Note: the PDK is modified. The flow below ran on IHP SG13G2 with a modified .lib file, in which the cells' delays, pin capacitances and power were randomly rescaled. The results are therefore not those of the original IHP SG13G2. The other PDK files (.lef, .gds, wire RC) are unchanged.

--- src/rtl/pipe_phy_msg_responder.sv ---
// PIPE message-bus responder: decodes MAC requests, holds NUM_REGS 8-bit PHY registers,
// buffers uncommitted writes and applies them atomically on a committed write.
module pipe_phy_msg_responder #(
    parameter int NUM_REGS   = 8,
    parameter int PEND_DEPTH = 4
) (
    input  logic                  PCLK,
    input  logic                  Reset,
    input  logic [7:0]            M2P_MessageBus,
    output logic [7:0]            P2M_MessageBus,
    output logic [8*NUM_REGS-1:0] reg_q,
    output logic [NUM_REGS-1:0]   reg_update,
    output logic                  pend_overflow
);

    localparam int CNT_W = $clog2(PEND_DEPTH + 1);

    typedef enum logic [1:0] {S_IDLE, S_ADDR, S_DATA} state_t;
    typedef enum logic [1:0] {CMD_NOP = 2'd0, CMD_WR_UNC = 2'd1, CMD_WR_COM = 2'd2, CMD_RD = 2'd3} cmd_t;

    state_t state, state_next;
    cmd_t   cmd_q, cmd_next;
    logic [3:0]  addr_hi;
    logic [7:0]  addr_lo;
    logic [11:0] rd_addr;
    logic [11:0] wr_addr;

    logic [7:0]  regs      [NUM_REGS];
    logic [7:0]  regs_next [NUM_REGS];
    logic [NUM_REGS-1:0] upd_next;

    logic [11:0] pend_addr [PEND_DEPTH];
    logic [7:0]  pend_data [PEND_DEPTH];
    logic [CNT_W-1:0] pend_cnt;

    logic       rd_fire, unc_fire, com_fire;
    logic       rd_pend;
    logic [7:0] rd_data, rd_val;

    assign rd_addr  = {addr_hi, M2P_MessageBus};
    assign wr_addr  = {addr_hi, addr_lo};
    assign rd_fire  = (state == S_ADDR) && (cmd_q == CMD_RD);
    assign unc_fire = (state == S_DATA) && (cmd_q == CMD_WR_UNC);
    assign com_fire = (state == S_DATA) && (cmd_q == CMD_WR_COM);

    // NOTE: sequential state uses non-blocking assignments so every flop samples pre-edge values.
    always_ff @(posedge PCLK) begin
        if (Reset) begin
            state   <= S_IDLE;
            cmd_q   <= CMD_NOP;
            addr_hi <= '0;
            addr_lo <= '0;
        end else begin
            state <= state_next;
            cmd_q <= cmd_next;
            if (state == S_IDLE) addr_hi <= M2P_MessageBus[3:0];
            if (state == S_ADDR) addr_lo <= M2P_MessageBus;
        end
    end

    // NOTE: every always_comb output gets a default first so no path can infer a latch.
    always_comb begin
        state_next = state;
        cmd_next   = cmd_q;
        case (state)
            S_IDLE: begin
                case (M2P_MessageBus[7:4])
                    4'h1, 4'h2, 4'h3: begin
                        cmd_next   = cmd_t'(M2P_MessageBus[5:4]);
                        state_next = S_ADDR;
                    end
                    default: ;
                endcase
            end
            S_ADDR:  state_next = (cmd_q == CMD_RD) ? S_IDLE : S_DATA;
            S_DATA:  state_next = S_IDLE;
            default: state_next = S_IDLE;
        endcase
    end

    // Out-of-range addresses never match a register index, so they read 0 and are dropped on commit.
    always_comb begin
        rd_val = '0;
        for (int r = 0; r < NUM_REGS; r++)
            if (rd_addr == 12'(r)) rd_val = regs[r];
    end

    always_comb begin
        regs_next = regs;
        upd_next  = '0;
        if (com_fire) begin
            for (int p = 0; p < PEND_DEPTH; p++)
                if (CNT_W'(p) < pend_cnt)
                    for (int r = 0; r < NUM_REGS; r++)
                        if (pend_addr[p] == 12'(r)) begin
                            regs_next[r] = pend_data[p];
                            upd_next[r]  = 1'b1;
                        end
            for (int r = 0; r < NUM_REGS; r++)
                if (wr_addr == 12'(r)) begin
                    regs_next[r] = M2P_MessageBus;
                    upd_next[r]  = 1'b1;
                end
        end
    end

    always_ff @(posedge PCLK) begin
        if (Reset) begin
            for (int r = 0; r < NUM_REGS; r++) regs[r] <= '0;
            reg_update <= '0;
        end else begin
            regs       <= regs_next;
            reg_update <= upd_next;
        end
    end

    always_ff @(posedge PCLK) begin
        if (Reset) begin
            pend_cnt      <= '0;
            pend_overflow <= 1'b0;
        end else if (com_fire) begin
            pend_cnt <= '0;
        end else if (unc_fire) begin
            if (pend_cnt < CNT_W'(PEND_DEPTH)) pend_cnt <= pend_cnt + 1'b1;
            else                               pend_overflow <= 1'b1;
        end
    end

    // NOTE: buffer storage is not reset; pend_cnt alone decides which entries are live.
    always_ff @(posedge PCLK) begin
        if (!Reset && unc_fire && pend_cnt < CNT_W'(PEND_DEPTH)) begin
            for (int p = 0; p < PEND_DEPTH; p++)
                if (CNT_W'(p) == pend_cnt) begin
                    pend_addr[p] <= wr_addr;
                    pend_data[p] <= M2P_MessageBus;
                end
        end
    end

    // Fixed response latency means a new header never lands on a pending read-data cycle.
    always_ff @(posedge PCLK) begin
        if (Reset) begin
            P2M_MessageBus <= 8'h00;
            rd_pend        <= 1'b0;
            rd_data        <= '0;
        end else begin
            rd_pend <= rd_fire;
            if (rd_fire) rd_data <= rd_val;
            if (rd_fire)       P2M_MessageBus <= 8'h40;
            else if (com_fire) P2M_MessageBus <= 8'h50;
            else if (rd_pend)  P2M_MessageBus <= rd_data;
            else               P2M_MessageBus <= 8'h00;
        end
    end

    for (genvar g = 0; g < NUM_REGS; g++) begin : g_reg_out
        assign reg_q[8*g +: 8] = regs[g];
    end

endmodule

--- config.mk ---
export PLATFORM = ihp-sg13g2
export DESIGN_NAME = pipe_phy_msg_responder
export DESIGN_NICKNAME = d
export VERILOG_FILES = /design/src/rtl/pipe_phy_msg_responder.sv
export SDC_FILE = /design/constraint.sdc
export NUM_CORES = 1
export LEC_CHECK = 0
export BUFFER_PORTS_ARGS = -buffer_cell sg13g2_buf_2
export CORE_MARGIN = 20
export CORE_UTILIZATION = 45
export DETAILED_ROUTE_END_ITERATION = 16
export GPL_TIMING_DRIVEN = 0
export LIB_FILES = /design/modified/sg13g2_stdcell_typ_1p20V_25C.lib
export SYNTH_ARGS = -nofsm -noshare
export SYNTH_HDL_FRONTEND = slang
export SYNTH_SLANG_ARGS = --single-unit
--- constraint.sdc ---
create_clock -name PCLK -period 7.39 [get_ports PCLK]
set_input_delay 1.478 -clock PCLK [delete_from_list [all_inputs] [get_ports PCLK]]
set_output_delay 1.478 -clock PCLK [all_outputs]
set_load 0.01 [all_outputs]
--- ihp-sg13g2_excerpts/config.mk ---
# Some lines of ihp-sg13g2/config.mk
# A value set with ?= is a default, which the design's own settings replace.
export DONT_USE_CELLS += \
sg13g2_lgcp_1 \
sg13g2_sighold \
sg13g2_slgcp_1 \
sg13g2_dfrbp_2
export MIN_ROUTING_LAYER    ?= Metal2
export MAX_ROUTING_LAYER    ?= Metal5
--- ihp-sg13g2_excerpts/tech.lef ---
# Some lines of ihp-sg13g2/lef/sg13g2_tech.lef
LAYER Metal2
  TYPE ROUTING ;
  DIRECTION VERTICAL ;
  PITCH 0.48 ;
  WIDTH 0.20 ;
END Metal2
LAYER Metal3
  TYPE ROUTING ;
  DIRECTION HORIZONTAL ;
  PITCH 0.42 ;
  WIDTH 0.20 ;
END Metal3
LAYER Metal4
  TYPE ROUTING ;
  DIRECTION VERTICAL ;
  PITCH 0.48 ;
  WIDTH 0.20 ;
END Metal4
LAYER Metal5
  TYPE ROUTING ;
  DIRECTION HORIZONTAL ;
  PITCH 0.42 ;
  WIDTH 0.20 ;
END Metal5
# Some lines of ihp-sg13g2/lef/sg13g2_stdcell.lef
SITE CoreSite
  CLASS CORE ;
  SIZE 0.48 BY 3.78 ;
END CoreSite
--- ihp-sg13g2_excerpts/setRC.tcl ---
# Some lines of ihp-sg13g2/setRC.tcl
# Resistance in kohm and capacitance in pF, per um of wire. Final timing uses extracted values instead.
set_layer_rc -layer Metal2 -resistance 2.53519E-03 -capacitance 1.69121E-04
set_layer_rc -layer Metal3 -resistance 1.54329E-03 -capacitance 1.82832E-04
set_layer_rc -layer Metal4 -resistance 6.31424E-04 -capacitance 1.66454E-04
set_layer_rc -layer Metal5 -resistance 6.84051E-04 -capacitance 8.57431E-05
set_wire_rc -signal -resistance 2.07259E-03 -capacitance 1.73072E-04
set_wire_rc -clock -resistance 2.48603E-03 -capacitance 1.44812E-04
--- ihp-sg13g2_excerpts/modified/cells.lib ---
/* modified .lib (not the original values) */
/* An excerpt, not the whole library; the values are the modified ones that the flow read. It holds,
   for a selection of cell families, the type with the most total area after synthesis of the first
   run. Some cells of the worst setup path after layout of the first run are included. Delay tables
   are given for some arcs of that path, cut to the rows and columns near its slews and loads. Where
   several tables fit an arc's edges, the slowest sets its delay; tables that set no delay on this
   path are left out. The other tables are samples, cut to their first index points. Everything else
   is left out. */
/* /design/modified/sg13g2_stdcell_typ_1p20V_25C.lib (modified) */
library (sg13g2_stdcell_typ_1p20V_25C) {
  delay_model : table_lookup;
  capacitive_load_unit (1,pf);
  leakage_power_unit : "1pW";
  time_unit : "1ns";
  voltage_unit : "1V";
  nom_voltage : 1.2;
  power_lut_template (POWER_7x7ds1) {
    variable_1 : input_transition_time;
    variable_2 : total_output_net_capacitance;
  }
  lu_table_template (TIMING_DELAY_7x7ds1) {
    variable_1 : input_net_transition;
    variable_2 : total_output_net_capacitance;
  }
  power_lut_template (passive_POWER_7x1ds1) {
    variable_1 : input_transition_time;
  }
  cell (sg13g2_a22oi_1) {
    area : 10.8486;
    cell_leakage_power : 70.8212;
    pin (Y) {
      direction : "output";
      function : "!((A1*A2)+(B1*B2))";
      timing () {
        related_pin : "A1";
        timing_sense : negative_unate;
        timing_type : combinational;
        cell_rise (TIMING_DELAY_7x7ds1) {
          index_1 ("0.0186, 0.0966");
          index_2 ("0.001, 0.0234");
          values ( \
            "0.0686756, 0.235648", \
            "0.104176, 0.277947" \
          );
        }
      }
    }
    pin (A1) {
      direction : "input";
      capacitance : 0.00260703;
      rise_capacitance : 0.00258768;
      fall_capacitance : 0.00262639;
    }
    pin (A2) {
      direction : "input";
      capacitance : 0.00260038;
      rise_capacitance : 0.00264353;
      fall_capacitance : 0.00255724;
    }
    pin (B1) {
      direction : "input";
      capacitance : 0.00255181;
      rise_capacitance : 0.00266704;
      fall_capacitance : 0.00243659;
    }
    pin (B2) {
      direction : "input";
      capacitance : 0.00253293;
      rise_capacitance : 0.00258618;
      fall_capacitance : 0.00247968;
    }
  }
  cell (sg13g2_and2_1) {
    area : 9.072;
    cell_leakage_power : 66.0528;
    pin (X) {
      direction : "output";
      function : "(A*B)";
      timing () {
        related_pin : "A";
        timing_sense : positive_unate;
        timing_type : combinational;
        cell_rise (TIMING_DELAY_7x7ds1) {
          index_1 ("0.0186, 0.0966");
          index_2 ("0.001, 0.0234");
          values ( \
            "0.0921535, 0.187764", \
            "0.136897, 0.233861" \
          );
        }
      }
    }
    pin (A) {
      direction : "input";
      capacitance : 0.0021866;
      rise_capacitance : 0.00218816;
      fall_capacitance : 0.00218504;
    }
    pin (B) {
      direction : "input";
      capacitance : 0.00218106;
      rise_capacitance : 0.00222697;
      fall_capacitance : 0.00213516;
    }
  }
  cell (sg13g2_buf_1) {
    area : 7.2576;
    cell_leakage_power : 84.9441;
    pin (X) {
      direction : "output";
      function : "A";
    }
    pin (A) {
      direction : "input";
      capacitance : 0.00185598;
      rise_capacitance : 0.00188004;
      fall_capacitance : 0.00183192;
    }
  }
  cell (sg13g2_buf_4) {
    area : 14.5152;
    pin (X) {
      direction : "output";
      function : "A";
      timing () {
        related_pin : "A";
        timing_sense : positive_unate;
        timing_type : combinational;
        cell_rise (TIMING_DELAY_7x7ds1) {
          index_1 ("0.0186, 0.0966, 0.174");
          index_2 ("0.001, 0.0936, 0.156");
          values ( \
            "0.142434, 0.294409, 0.382893", \
            "0.22625, 0.380602, 0.468625", \
            "0.285559, 0.444881, 0.532566" \
          );
        }
      }
    }
    pin (A) {
      direction : "input";
      capacitance : 0.00303576;
      rise_capacitance : 0.00316454;
      fall_capacitance : 0.00290699;
    }
  }
  cell (sg13g2_dfrbpq_1) {
    area : 48.9888;
    cell_leakage_power : 336.941;
    pin (Q) {
      direction : "output";
      function : "IQ";
      timing () {
        related_pin : "CLK";
        timing_sense : non_unate;
        timing_type : rising_edge;
        cell_rise (TIMING_DELAY_7x7ds1) {
          index_1 ("0.0186, 0.0966, 0.174");
          index_2 ("0.001, 0.0234");
          values ( \
            "0.32044, 0.45419", \
            "0.39746, 0.532389", \
            "0.450082, 0.584762" \
          );
        }
      }
    }
    pin (CLK) {
      direction : "input";
      capacitance : 0.00288047;
      rise_capacitance : 0.00308812;
      fall_capacitance : 0.0026382;
      internal_power () {
        rise_power (passive_POWER_7x1ds1) {
          index_1 ("0.0186, 0.0966");
          values ( \
            "0.0107154, 0.0103407" \
          );
        }
      }
    }
    pin (D) {
      direction : "input";
      capacitance : 0.0014764;
      rise_capacitance : 0.00146591;
      fall_capacitance : 0.00148691;
    }
    pin (RESET_B) {
      direction : "input";
      capacitance : 0.00529013;
      rise_capacitance : 0.00530045;
      fall_capacitance : 0.00528152;
    }
    ff (IQ,IQN) {
      clear : "RESET_B'";
      clocked_on : "CLK";
      next_state : "D";
    }
  }
  cell (sg13g2_inv_1) {
    area : 5.4432;
    cell_leakage_power : 31.5016;
    pin (Y) {
      direction : "output";
      function : "!(A)";
      timing () {
        related_pin : "A";
        timing_sense : negative_unate;
        timing_type : combinational;
        cell_rise (TIMING_DELAY_7x7ds1) {
          index_1 ("0.0186, 0.0966, 0.174");
          index_2 ("0.001, 0.0234");
          values ( \
            "0.0304358, 0.125647", \
            "0.0589534, 0.188521", \
            "0.0731998, 0.238324" \
          );
        }
      }
    }
    pin (A) {
      direction : "input";
      capacitance : 0.00240866;
      rise_capacitance : 0.00245213;
      fall_capacitance : 0.0023652;
    }
  }
  cell (sg13g2_mux2_1) {
    area : 18.144;
    cell_leakage_power : 182.291;
    pin (X) {
      direction : "output";
      function : "(!S*A0)+(S*A1)";
      timing () {
        related_pin : "A0";
        timing_sense : positive_unate;
        timing_type : combinational;
        cell_rise (TIMING_DELAY_7x7ds1) {
          index_1 ("0.0186, 0.0966, 0.174");
          index_2 ("0.001, 0.0234, 0.039");
          values ( \
            "0.099536, 0.188509, 0.244435", \
            "0.144279, 0.233672, 0.289719", \
            "0.174726, 0.265244, 0.321472" \
          );
        }
      }
      internal_power () {
        related_pin : "S";
        rise_power (POWER_7x7ds1) {
          index_1 ("0.0186, 0.0966, 0.174");
          index_2 ("0.001, 0.0234");
          values ( \
            "0.0112552, 0.0117271", \
            "0.0111419, 0.0115899", \
            "0.0111032, 0.0114635" \
          );
        }
      }
    }
    pin (A0) {
      direction : "input";
      capacitance : 0.00294738;
      rise_capacitance : 0.00299239;
      fall_capacitance : 0.00290236;
    }
    pin (A1) {
      direction : "input";
      capacitance : 0.00305769;
      rise_capacitance : 0.00310251;
      fall_capacitance : 0.00301286;
    }
    pin (S) {
      direction : "input";
      capacitance : 0.00535333;
      rise_capacitance : 0.00540239;
      fall_capacitance : 0.00530427;
    }
  }
  cell (sg13g2_nand2_1) {
    area : 7.2576;
    cell_leakage_power : 56.0595;
    pin (Y) {
      direction : "output";
      function : "!(A*B)";
      timing () {
        related_pin : "B";
        timing_sense : negative_unate;
        timing_type : combinational;
        cell_fall (TIMING_DELAY_7x7ds1) {
          index_1 ("0.0186, 0.0966, 0.174, 0.3294, 0.6408");
          index_2 ("0.001, 0.0234");
          values ( \
            "0.062759, 0.229433", \
            "0.106853, 0.295457", \
            "0.132408, 0.351483", \
            "0.165276, 0.443179", \
            "0.208938, 0.585858" \
          );
        }
      }
    }
    pin (A) {
      direction : "input";
      capacitance : 0.00242418;
      rise_capacitance : 0.00245922;
      fall_capacitance : 0.00238914;
    }
    pin (B) {
      direction : "input";
      capacitance : 0.00250162;
      rise_capacitance : 0.00260067;
      fall_capacitance : 0.00240257;
    }
  }
  cell (sg13g2_nor2_1) {
    area : 7.2576;
    cell_leakage_power : 63.0219;
    pin (Y) {
      direction : "output";
      function : "!(A+B)";
      timing () {
        related_pin : "A";
        timing_sense : negative_unate;
        timing_type : combinational;
        cell_rise (TIMING_DELAY_7x7ds1) {
          index_1 ("0.0186, 0.0966");
          index_2 ("0.001, 0.0234");
          values ( \
            "0.0687946, 0.283584", \
            "0.107601, 0.334626" \
          );
        }
      }
    }
    pin (A) {
      direction : "input";
      capacitance : 0.00316231;
      rise_capacitance : 0.00313267;
      fall_capacitance : 0.00319195;
    }
    pin (B) {
      direction : "input";
      capacitance : 0.00303582;
      rise_capacitance : 0.00311248;
      fall_capacitance : 0.00295915;
    }
  }
  cell (sg13g2_o21ai_1) {
    area : 9.072;
    cell_leakage_power : 83.5824;
    pin (Y) {
      direction : "output";
      function : "!((A1+A2)*B1)";
      timing () {
        related_pin : "B1";
        timing_sense : negative_unate;
        timing_type : combinational;
        when : "(!A1 * A2)";
        cell_rise (TIMING_DELAY_7x7ds1) {
          index_1 ("0.174, 0.3294, 0.6408");
          index_2 ("0.001, 0.0234");
          values ( \
            "0.0775153, 0.227478", \
            "0.0995188, 0.299554", \
            "0.128683, 0.407045" \
          );
        }
      }
      internal_power () {
        related_pin : "B1";
        rise_power (POWER_7x7ds1) {
          index_1 ("0.0186, 0.0966");
          index_2 ("0.001, 0.0234");
          values ( \
            "0.00205411, 0.00267701", \
            "0.00186809, 0.00239073" \
          );
        }
      }
    }
    pin (A1) {
      direction : "input";
      capacitance : 0.00337155;
      rise_capacitance : 0.00346418;
      fall_capacitance : 0.00327892;
    }
    pin (A2) {
      direction : "input";
      capacitance : 0.0033406;
      rise_capacitance : 0.00352754;
      fall_capacitance : 0.00315366;
    }
    pin (B1) {
      direction : "input";
      capacitance : 0.00320963;
      rise_capacitance : 0.00329962;
      fall_capacitance : 0.00311964;
    }
  }
  cell (sg13g2_or2_1) {
    area : 9.072;
    pin (X) {
      direction : "output";
      function : "(A+B)";
      timing () {
        related_pin : "B";
        timing_sense : positive_unate;
        timing_type : combinational;
        cell_rise (TIMING_DELAY_7x7ds1) {
          index_1 ("0.3294, 0.6408");
          index_2 ("0.001, 0.0234");
          values ( \
            "0.240488, 0.3641", \
            "0.31122, 0.448471" \
          );
        }
      }
    }
    pin (A) {
      direction : "input";
      capacitance : 0.00204906;
      rise_capacitance : 0.00204122;
      fall_capacitance : 0.0020569;
    }
    pin (B) {
      direction : "input";
      capacitance : 0.00190661;
      rise_capacitance : 0.00194964;
      fall_capacitance : 0.00186357;
    }
  }
  cell (sg13g2_or3_1) {
    area : 12.7008;
    cell_leakage_power : 85.3461;
    pin (X) {
      direction : "output";
      function : "(A+B+C)";
    }
    pin (A) {
      direction : "input";
      capacitance : 0.00215321;
      rise_capacitance : 0.00216199;
      fall_capacitance : 0.00214444;
    }
    pin (B) {
      direction : "input";
      capacitance : 0.00209793;
      rise_capacitance : 0.00212844;
      fall_capacitance : 0.00206743;
    }
    pin (C) {
      direction : "input";
      capacitance : 0.00199456;
      rise_capacitance : 0.00207449;
      fall_capacitance : 0.00191463;
    }
  }
  cell (sg13g2_tiehi) {
    area : 7.2576;
    cell_leakage_power : 46.4529;
    pin (L_HI) {
      direction : "output";
      function : "1";
    }
  }
  cell (sg13g2_xnor2_1) {
    area : 14.5152;
    cell_leakage_power : 109.07;
    pin (Y) {
      direction : "output";
      function : "!(A^B)";
      timing () {
        related_pin : "A";
        timing_sense : non_unate;
        timing_type : combinational;
        cell_rise (TIMING_DELAY_7x7ds1) {
          index_1 ("0.0186, 0.0966, 0.174");
          index_2 ("0.001, 0.0234");
          values ( \
            "0.10988, 0.376558", \
            "0.165514, 0.441538", \
            "0.200075, 0.497661" \
          );
        }
      }
    }
    pin (A) {
      direction : "input";
      capacitance : 0.0059591;
      rise_capacitance : 0.00599428;
      fall_capacitance : 0.00592392;
    }
    pin (B) {
      direction : "input";
      capacitance : 0.00539361;
      rise_capacitance : 0.00541619;
      fall_capacitance : 0.00537103;
    }
  }
}
The following results are with the modified .lib, not the original.
; Cells and area after synthesis of the first run, for the excerpt's cell types
[synth_cell_usage]
columns = cell, n, area_um2
row1 = dfrbpq_1, 189, 9258.9
row2 = mux2_1, 94, 1705.5
row3 = o21ai_1, 163, 1478.7
row4 = nand2_1, 178, 1291.9
row5 = buf_1, 113, 820.1
row6 = or3_1, 47, 596.9
row7 = nor2_1, 77, 558.8
row8 = a22oi_1, 50, 542.4
row9 = or2_1, 31, 281.2
row10 = and2_1, 24, 217.7
row11 = buf_4, 13, 188.7
row12 = inv_1, 19, 103.4
row13 = xnor2_1, 1, 14.5
row14 = tiehi, 1, 7.3
row15 = other types (23), 510, 5650.0
row16 = all cells, 1510, 22716.2

; Cell delays on the worst setup path of the routed design of the first run
; Extracted parasitics: loads include the wires, and delays are computed at the effective capacitance, not at the whole load.
[layout_launch]
kind = register to register
launch_clk_at_ns = 0.8081
[layout_path_arcs]
columns = cell, arc, edges, input_wire_delay_ns, in_slew_ns, fanout, output_load_pF, cell_delay_ns
row1 = dfrbpq_1, CLK -> Q, rise -> rise, 0.0000, 0.0625, 1, 0.0112, 0.4249
row2 = buf_8, A -> X, rise -> rise, 0.0002, 0.1121, 8, 0.0323, 0.2233
row3 = nand2b_1, A_N -> Y, rise -> rise, 0.0002, 0.0658, 1, 0.0052, 0.1513
row4 = buf_4, A -> X, rise -> rise, 0.0000, 0.0749, 2, 0.0250, 0.2425
row5 = buf_1, A -> X, rise -> rise, 0.0005, 0.0851, 8, 0.0546, 0.4639
row6 = or2_1, B -> X, rise -> rise, 0.0017, 0.4558, 1, 0.0024, 0.2774
row7 = buf_1, A -> X, rise -> rise, 0.0000, 0.0644, 2, 0.0163, 0.2295
row8 = buf_2, A -> X, rise -> rise, 0.0004, 0.1500, 3, 0.0321, 0.3195
row9 = buf_1, A -> X, rise -> rise, 0.0013, 0.1550, 8, 0.0657, 0.5691
row10 = buf_2, A -> X, rise -> rise, 0.0022, 0.5455, 3, 0.0388, 0.5123
row11 = buf_1, A -> X, rise -> rise, 0.0004, 0.2005, 8, 0.0653, 0.5874
row12 = nand2_1, B -> Y, rise -> fall, 0.0031, 0.5420, 1, 0.0042, 0.2438
row13 = o21ai_1, B1 -> Y, fall -> rise, 0.0000, 0.1750, 1, 0.0038, 0.0961
row14 = nand2_1, B -> Y, rise -> fall, 0.0000, 0.1641, 1, 0.0079, 0.1957
row15 = nand3_1, C -> Y, fall -> rise, 0.0001, 0.1767, 1, 0.0018, 0.1487
[layout_path_end]
arrival_time_ns = 5.5034
required_time_ns = 7.9179
path_slack_ns = 2.4145

The following results are with the modified .lib, not the original.
==> flow_metrics.tcl, run 1 <==
set metrics [dict create \
    power_density_mw_per_mm2 97.7 \
    coreArea_sq_mm 0.0491 \
    syn_area_sq_mm 0.0227 \
    metal3_length_um 35100 \
    cts_sinks 189 \
    endpoint_kind "flop" \
    htreeDepth 5 \
    drtPass1Iterations 5 \
    clk_path_buf_depth 3 \
    drive_gt1_frac 0.127 \
    grt_max_degree 17 \
    min_period_over_period 0.673 \
    min_to "P2M_MessageBus[1]" \
    hp-class "reg -> reg" \
    cp_max_fo 8 \
    violations "fanout limit" \
    yosysSeqAreaShare 0.408 \
    arrival_ps 5500 \
    clkTransAtPathRegs_ps 70 \
    dieArea_sq_mm 0.0701 \
    wirelength_um 77400 \
    clock-root-buffer "buf_8" \
    cts_made_buffers 49 \
    worst_hold_startpoint "rd_data[1]" \
    die_w_um 265 \
    cts_hold_buf 0 \
    cts_resized 0 \
    cap_violations 0 \
    start_util 0.462 \
    drc 0 \
    metal2Wirelength_um 31500 \
    yosysWarnings 1 \
    relSlewSlack 0.548 \
    p_leak_nw 1160 \
    required_ps 7920 \
    r2r-end "reg_q[53]" \
    peakVddDrop_v 0.00604 \
    first_global_vias 12900 \
    metal4_length_um 9700 \
    worstReg2RegStart "state[0]" \
    worst_pin_slew_ps 1130 \
    antenna_found_initial 0 \
    critPathLaunchType "flop" \
    insertion_delay_ps 820 \
    setup_viol_count_final 0 \
    synth.distinct_cells 37 \
    via_per_inst 6.90 \
    drv_fanout 1 \
    timing.fmax_mhz 201 \
    r2r_cells 14 \
    die_y_um 265 \
    wl_per_cell_um 39.6 \
    cts_tree "built" \
    slew_viol_final 0 \
    grt_overflow 0 \
    fin_nets 1963 \
    first_iter_violations 1333 \
    num_rows 58 \
    antenna_left 0 \
    clock_skew_ps 25.9 \
    track_usage 0.144 \
    grt_pass1_wl_um 108000 \
    reg2reg_slack_ps 2410 \
    setup_tns_ps 0 \
    nFillCells 2851 \
    hold_depth 1 \
    io_buffers 82 \
    synth_cells 1510 \
    postCtsSetupRepairBufs 0 \
    place_hpwl_um 61000 \
    rsz0062_at_grt "no" \
    routabilityCongestion 0.556 \
    dr_total_vias 13500 \
    area_delta_synth_final_pct 20.0 \
    ys_ff_latch 189 \
    hold_viol_final 0 \
    taps 0 \
    avgSynthCellArea_sq_um 15.0 \
    ios 91 \
    hold_ws_ps 544 \
    worst-setup-path-type "reg -> reg" \
    diodes 0 \
    outcome "finished, violations left" \
    period_needed_ps 4980 \
]
final cells by class:
| type | count | area [sq um] | area share |
|---|---|---|---|
| multi-input combinational | 1107 | 11600 | 0.426 |
| sequential | 189 | 9260 | 0.340 |
| buffer | 194 | 1730 | 0.0634 |
| timing repair buffer | 204 | 1630 | 0.0598 |
| clock buffer | 52 | 1550 | 0.0568 |
| tie | 189 | 1370 | 0.0503 |
| inverter | 19 | 103 | 0.00379 |
synth_stat cells, drive strengths merged:
cell type | n | share of area
a21o | 26 | 0.015
a22oi | 50 | 0.024
dfrbpq | 189 | 0.41
and4 | 5 | 0.0032
or3 | 47 | 0.026
xor2 | 1 | 0.00064
and3 | 6 | 0.0034
nand3 | 96 | 0.038
o21ai | 163 | 0.065
tiehi | 1 | 0.00032
nor2b | 16 | 0.0065
buf | 194 | 0.076
inv | 19 | 0.0046
and2 | 24 | 0.0096
nand2 | 181 | 0.058
a21oi | 45 | 0.018
nand4 | 77 | 0.037
or2 | 31 | 0.012
or4 | 6 | 0.0038
mux2 | 94 | 0.075
a221oi | 9 | 0.0058
nand2b | 56 | 0.022
nor3 | 46 | 0.022
mux4 | 7 | 0.012
nor4 | 30 | 0.022
nor2 | 80 | 0.026
xnor2 | 1 | 0.00064
nand3b | 10 | 0.0056
worst max-delay path: stages, from the launching register on:
cell	delay [ps]
dfrbpq_1	420
buf_8	220
nand2b_1	150
buf_4	240
buf_1	460
or2_1	280
buf_1	230
buf_2	320
buf_1	570
buf_2	510
buf_1	590
nand2_1	240
o21ai_1	100
nand2_1	200
nand3_1	150
cells by family (layout without fill, tap and decap cells):
kind of cell,after synthesis,in the layout,share of synthesized area
AND/OR/NAND/NOR,711,711,0.296
AO/OA/AOI/OAI,293,293,0.127
buffers and inverters,213,469,0.0806
flip-flops,189,189,0.408
multiplexers,101,101,0.0868
XOR/XNOR,2,2,0.00128
other,1,189,0.000319
metrics by stage:
step	cells	util	area, sq um	worst slack [ps]	power, mW
2_1_floorplan	1698	-	24100	4050	1.43
3_3_place_gp	1780	0.505	24800	3000	1.46
3_5_place_dp	1902	0.523	25700	2220	1.47
4_1_cts	1954	0.555	27300	2620	2.66
5_1_grt	1954	0.555	27300	2190	2.72
6_report	1954	0.555	27300	2410	2.66
registers in the layout, indices dropped and copies added (netlist names):
| signal | flops |
|---|---|
| P2M_MessageBus | 8 |
| addr_hi | 4 |
| addr_lo | 8 |
| cmd_q | 2 |
| pend_addr | 48 |
| pend_cnt | 3 |
| pend_data | 32 |
| pend_overflow | 1 |
| rd_data | 8 |
| rd_pend | 1 |
| reg_q | 64 |
| reg_update | 8 |
| state | 2 |
report_power, final:
group / total, mW / internal (mW) / switching (mW)
sequential: 1.34 / 1.34 / 0.00164
combinational: 0.107 / 0.0326 / 0.0739
clock: 1.22 / 0.884 / 0.332
total: 2.66 / 2.26 / 0.408
worst max path at each step:
stage                   from        end  depth (start not counted)  slack (ps)
finish              state[0]  reg_q[53]                         14        2410
global route        state[0]  reg_q[52]                         14        2190
CTS                 state[0]  reg_q[53]                         14        2620
detailed placement     Reset   reg_q[7]                         10        2220
global placement       Reset  reg_q[61]                          7        3000
floorplan              Reset  reg_q[10]                          7        4050
metal layers:
metal,vias up,track usage,part of all wire
Metal5,-,0.00243,0.013
Metal4,91,0.0286,0.13
Metal3,1012,0.237,0.45
Metal2,6220,0.316,0.41
Metal1,6169,-,-
layout by cell type, fill, tap and decap left out, types with 16 or more instances in the layout:
master,netlist,routed
buf_4,13,16
nand4_1,77,77
or3_1,47,47
mux2_1,94,94
o21ai_1,163,163
a21o_1,26,26
nor3_1,35,35
buf_2,61,143
nor2_1,77,77
dfrbpq_1,189,189
nand2b_1,56,56
and2_1,24,24
nand3_1,96,96
buf_8,7,40
tiehi,1,189
buf_1,113,235
a21oi_1,45,45
buf_16,0,16
a22oi_1,50,50
nand2_1,178,178
or2_1,31,31
inv_1,19,19
Note: power is estimated with default switching activity, not from simulation.
==> run 2: changes to the inputs <==
--- a/config.mk
+++ b/config.mk
@@ -11,6 +11,7 @@
 export DETAILED_ROUTE_END_ITERATION = 16
 export GPL_TIMING_DRIVEN = 0
 export LIB_FILES = /design/modified/sg13g2_stdcell_typ_1p20V_25C.lib
+export PLACE_DENSITY = 0.66
 export SYNTH_ARGS = -nofsm -noshare
 export SYNTH_HDL_FRONTEND = slang
 export SYNTH_SLANG_ARGS = --single-unit
==> constraint.sdc (replaced) <==
create_clock -name PCLK -period 4.25 [get_ports PCLK]
set_input_delay 0.85 -clock PCLK [delete_from_list [all_inputs] [get_ports PCLK]]
set_output_delay 0.85 -clock PCLK [all_outputs]
set_load 0.01 [all_outputs]
The following results are with the modified .lib, not the original.
==> flow_metrics.tcl, run 2 (synthesis gave the netlist of run 1 again) <==
set metrics [dict create \
    outcome "finished, violations left" \
    violations "fanout limit" \
    io_buffers 82 \
    clock-root-buffer "buf_8" \
    cap_violations 0 \
    insertion_delay_ps 830 \
    antenna_left 0 \
    worst-setup-path-type "reg -> reg" \
    drc 0 \
    mostFrequentLayoutCells "225 x buf_1, 189 x dfrbpq_1, 189 x tiehi, 178 x nand2_1, 163 x o21ai_1" \
    rsz0062_at_grt "no" \
    cts_hold_buf 0 \
    cts_made_buffers 49 \
    drive_gt1_frac 0.141 \
    area_delta_synth_final_pct 20.9 \
    crit_slowest_cell "buf_4" \
    die_y_um 265 \
    fin_util 0.559 \
    fin_nets 1976 \
    arrival_ps 4590 \
    num_rows 58 \
    power_density_mw_per_mm2 169 \
    relSlewSlack 0.478 \
    first_global_vias 13000 \
    htreeDepth 5 \
    antenna_found_initial 0 \
    worst_pin_slew_ps 1310 \
    cp_max_fo 8 \
    start_util 0.462 \
    wl_per_cell_um 40.3 \
    multiInputGateArea_sq_mm 0.0117 \
    via_per_inst 7.00 \
    clock_skew_ps 26.1 \
    min_period_over_period 0.963 \
    taps 0 \
    drv_fanout 1 \
    regArea_sq_mm 0.00926 \
    grt_pass1_wl_um 110000 \
    crit_family "buffers and inverters" \
    period_needed_ps 4090 \
    wirelength_um 79300 \
    ios 91 \
    hold_viol_final 0 \
    drtPass1Iterations 5 \
    place_hpwl_um 61800 \
    dieArea_sq_mm 0.0701 \
    final_common_cell "buf_1" \
    grt_max_degree 17 \
    final_cells 1967 \
    endpoint_kind "flop" \
    setup_viol_count_final 0 \
    critPathMaxStageDelay_ps 450 \
    critPathLaunchType "flop" \
    nFillCells 2784 \
    required_ps 4740 \
    slew_viol_final 0 \
    track_usage 0.146 \
    diodes 0 \
    dr_total_vias 13800 \
    grt_overflow 0 \
    critPathBufInv 6 \
    clk_path_buf_depth 3 \
    first_iter_violations 1370 \
    crit_chain "buf_8, nand2b_1, buf_4, buf_2, nor2_2, buf_1, buf_1, buf_4, nand2_1, o21ai_1, nand2_1, nand3_1" \
    cts_sinks 189 \
    largest_reg_flops 64 \
    die_w_um 265 \
    hp-class "reg -> reg" \
    p_leak_nw 1160 \
    cts_tree "built" \
    routabilityCongestion 0.581 \
    timing.fmax_mhz 244 \
    coreArea_sq_mm 0.0491 \
    peakVddDrop_v 0.00464 \
    dp.cells 1902 \
    clkTransAtPathRegs_ps 60 \
]
-- run 2: cell types whose count changed in the layout (fill, tap and decap cells not counted), sizes merged --
cell,before,now
buf,450,463
-- run 2: through the flow --
stage | hold slack, ps | setup slack, ps | power (mW) | area, sq um | TNS (ps)
after floorplan | 496 | 1530 | 2.48 | 24100 | 0
after global placement | 510 | 474 | 2.54 | 24800 | 0
after detailed placement | 515 | -351 | 2.55 | 25700 | -5460
after CTS | 545 | 6.33 | 4.63 | 27300 | 0
after global routing | 558 | 4.90 | 4.73 | 27500 | 0
final | 540 | 155 | 4.63 | 27500 | 0
-- run 2: final cells by class --
| class | count | share of cell area |
|---|---|---|
| buffer | 194 | 0.0631 |
| timing repair buffer | 217 | 0.0649 |
| clock buffer | 52 | 0.0564 |
| multi-input combinational | 1107 | 0.425 |
| inverter | 19 | 0.00377 |
| sequential | 189 | 0.337 |
| tie | 189 | 0.0500 |
-- run 2: path summary, 6_finish.rpt --
kind / start / endpoint / slack, ps / cells after the start
setup / recovery: state[0] / reg_q[29] / 160 / 12
hold reg to reg: rd_data[2] / P2M_MessageBus[2] / 540 / 1
setup reg to reg: state[0] / reg_q[29] / 160 / 12
hold / removal: rd_data[2] / P2M_MessageBus[2] / 540 / 1
-- run 2: timing repair --
item                                    4_1_cts  5_1_grt
pin swaps                                     1        8
gates resized for setup                       9       19
endpoints found under the setup margin       67      120
setup buffers                                 3       10
-- run 2: where the power goes --
part | total [mW] | switching [mW] | internal, mW
Combinational | 0.187 | 0.130 | 0.0569
Sequential | 2.33 | 0.00297 | 2.33
Clock | 2.12 | 0.577 | 1.54
-- run 2: routing by layer --
layer   wire length [um]  vias up  share of wire  global-route usage
Metal5              1740        -          0.022             0.00659
Metal2             31400     6248           0.40               0.322
Metal1                 -     6207              -                   -
Metal3             34700     1181           0.44               0.234
Metal4             11500      142           0.14              0.0336
==> run 3: changes to the inputs <==
--- a/config.mk
+++ b/config.mk
@@ -6,12 +6,14 @@
 export NUM_CORES = 1
 export LEC_CHECK = 0
 export BUFFER_PORTS_ARGS = -buffer_cell sg13g2_buf_2
+export CORE_ASPECT_RATIO = 1.4
 export CORE_MARGIN = 20
 export CORE_UTILIZATION = 45
 export DETAILED_ROUTE_END_ITERATION = 16
 export GPL_TIMING_DRIVEN = 0
 export LIB_FILES = /design/modified/sg13g2_stdcell_typ_1p20V_25C.lib
 export PLACE_DENSITY = 0.66
+export SKIP_CTS_REPAIR_TIMING = 1
 export SYNTH_ARGS = -nofsm -noshare
 export SYNTH_HDL_FRONTEND = slang
 export SYNTH_SLANG_ARGS = --single-unit
The following results are with the modified .lib, not the original.
==> flow_metrics.tcl, run 3 (synthesis gave the netlist of run 1 again) <==
set metrics [dict create \
    place_hpwl_um 65100 \
    grt_pass1_wl_um 112000 \
    antenna_found_initial 0 \
    reg2reg_slack_ps 160 \
    worstReg2RegStart "addr_hi[0]" \
    first_global_vias 12800 \
    start_util 0.459 \
    num_rows 69 \
    period_needed_ps 4090 \
    drv_fanout 1 \
    nFillCells 2818 \
    taps 0 \
    final_common_cell "buf_1" \
    multiInputGateArea_sq_mm 0.0116 \
    routabilityCongestion 0.585 \
    metal3_length_um 30900 \
    ios 91 \
    worst_hold_startpoint "rd_data[2]" \
    largest_reg_flops 64 \
    arrival_ps 4530 \
    io_buffers 82 \
    slew_viol_final 0 \
    clk_path_buf_depth 3 \
    grt_overflow 0 \
    dieArea_sq_mm 0.0703 \
    cap_violations 0 \
    relSlewSlack 0.575 \
    wl_per_cell_um 41.5 \
    dp.cells 1902 \
    fin_util 0.554 \
    diodes 0 \
    drc 0 \
    coreArea_sq_mm 0.0495 \
    dr_total_vias 14000 \
    die_w_um 230 \
    clkTransAtPathRegs_ps 60 \
    mostFrequentLayoutCells "224 x buf_1, 189 x dfrbpq_1, 189 x tiehi, 178 x nand2_1, 163 x o21ai_1" \
    track_usage 0.150 \
    violations "fanout limit" \
    endpoint_kind "flop" \
    p_leak_nw 1180 \
    cts_made_buffers 49 \
    metal2Wirelength_um 32500 \
    crit_path_start "addr_hi[0]" \
    power.total_mw 4.64 \
    insertion_delay_ps 840 \
    critPathLaunchType "flop" \
    clock-root-buffer "buf_8" \
    regArea_sq_mm 0.00926 \
    fin_nets 1970 \
    peakVddDrop_v 0.00255 \
    timing.fmax_mhz 245 \
    area_delta_synth_final_pct 20.6 \
    cp_max_fo 8 \
    clock_skew_ps 26.3 \
    required_ps 4690 \
    final_cells 1961 \
    min_period_over_period 0.962 \
    worst_pin_slew_ps 1070 \
    via_per_inst 7.14 \
    antenna_left 0 \
    wirelength_um 81400 \
    cts_sinks 189 \
    die_y_um 306 \
    cts_tree "built" \
    first_iter_violations 1638 \
    hp-class "reg -> reg" \
    drtPass1Iterations 5 \
    drive_gt1_frac 0.138 \
    power_density_mw_per_mm2 169 \
    worst-setup-path-type "reg -> reg" \
    outcome "finished, violations left" \
    htreeDepth 5 \
    metal4_length_um 17300 \
    hold_viol_final 0 \
    setup_viol_count_final 0 \
    grt_max_degree 17 \
]
-- run 3: cell count changes in the layout (fill, tap and decap cells not counted) --
cell / delta
a21oi_1: +1
a21oi_2: -1
buf_1: -1
buf_2: -8
buf_4: +3
nand2b_1: -1
nand2b_2: +1
nor4_1: +1
nor4_2: -1
-- run 3: power by group --
part           switching [mW]  internal, mW
combinational           0.138        0.0572
clock                   0.577          1.54
sequential            0.00277          2.33
-- run 3: layout make-up --
type                            count  share of cell area
Inverter                           19             0.00377
Buffer                            194              0.0630
Multi-Input combinational cell   1107               0.425
Clock buffer                       52              0.0565
Tie cell                          189              0.0500
Timing Repair Buffer              211              0.0639
Sequential cell                   189               0.338
-- run 3: worst paths after layout --
path / to / cells after the start
max reg2reg: reg_q[54] / 11
min: P2M_MessageBus[2] / 1
min reg2reg: P2M_MessageBus[2] / 1
max: reg_q[54] / 11
-- run 3: worst max-delay path: stages (launching register included) --
cell and delay (ps):
dfrbpq_1 380, buf_4 270, or4_1 240, buf_4 210, buf_1 410, or4_1 370
buf_4 260, buf_2 350, nand2_2 240, nor2_2 370, nand4_1 330, nand3_1 260
-- run 3: routing by layer --
| metal | global-route usage | up-vias | share of wire |
|---|---|---|---|
| Metal1 | - | 6199 | - |
| Metal2 | 0.335 | 6360 | 0.40 |
| Metal3 | 0.205 | 1289 | 0.38 |
| Metal4 | 0.0809 | 154 | 0.21 |
| Metal5 | 0.000100 | - | 0.0077 |
-- run 3: stage by stage --
| stage | instance area, sq um | setup TNS [ps] | hold slack, ps | worst slack (ps) |
|---|---|---|---|---|
| final | 27400 | 0 | 542 | 163 |
| after global routing | 27400 | -4.13 | 577 | -3.79 |
| after CTS | 27300 | -25600 | 549 | -886 |
| after detailed placement | 25700 | -20970 | 515 | -924 |
| after global placement | 24800 | 0 | 509 | 277 |
| after floorplan | 24100 | 0 | 496 | 1530 |
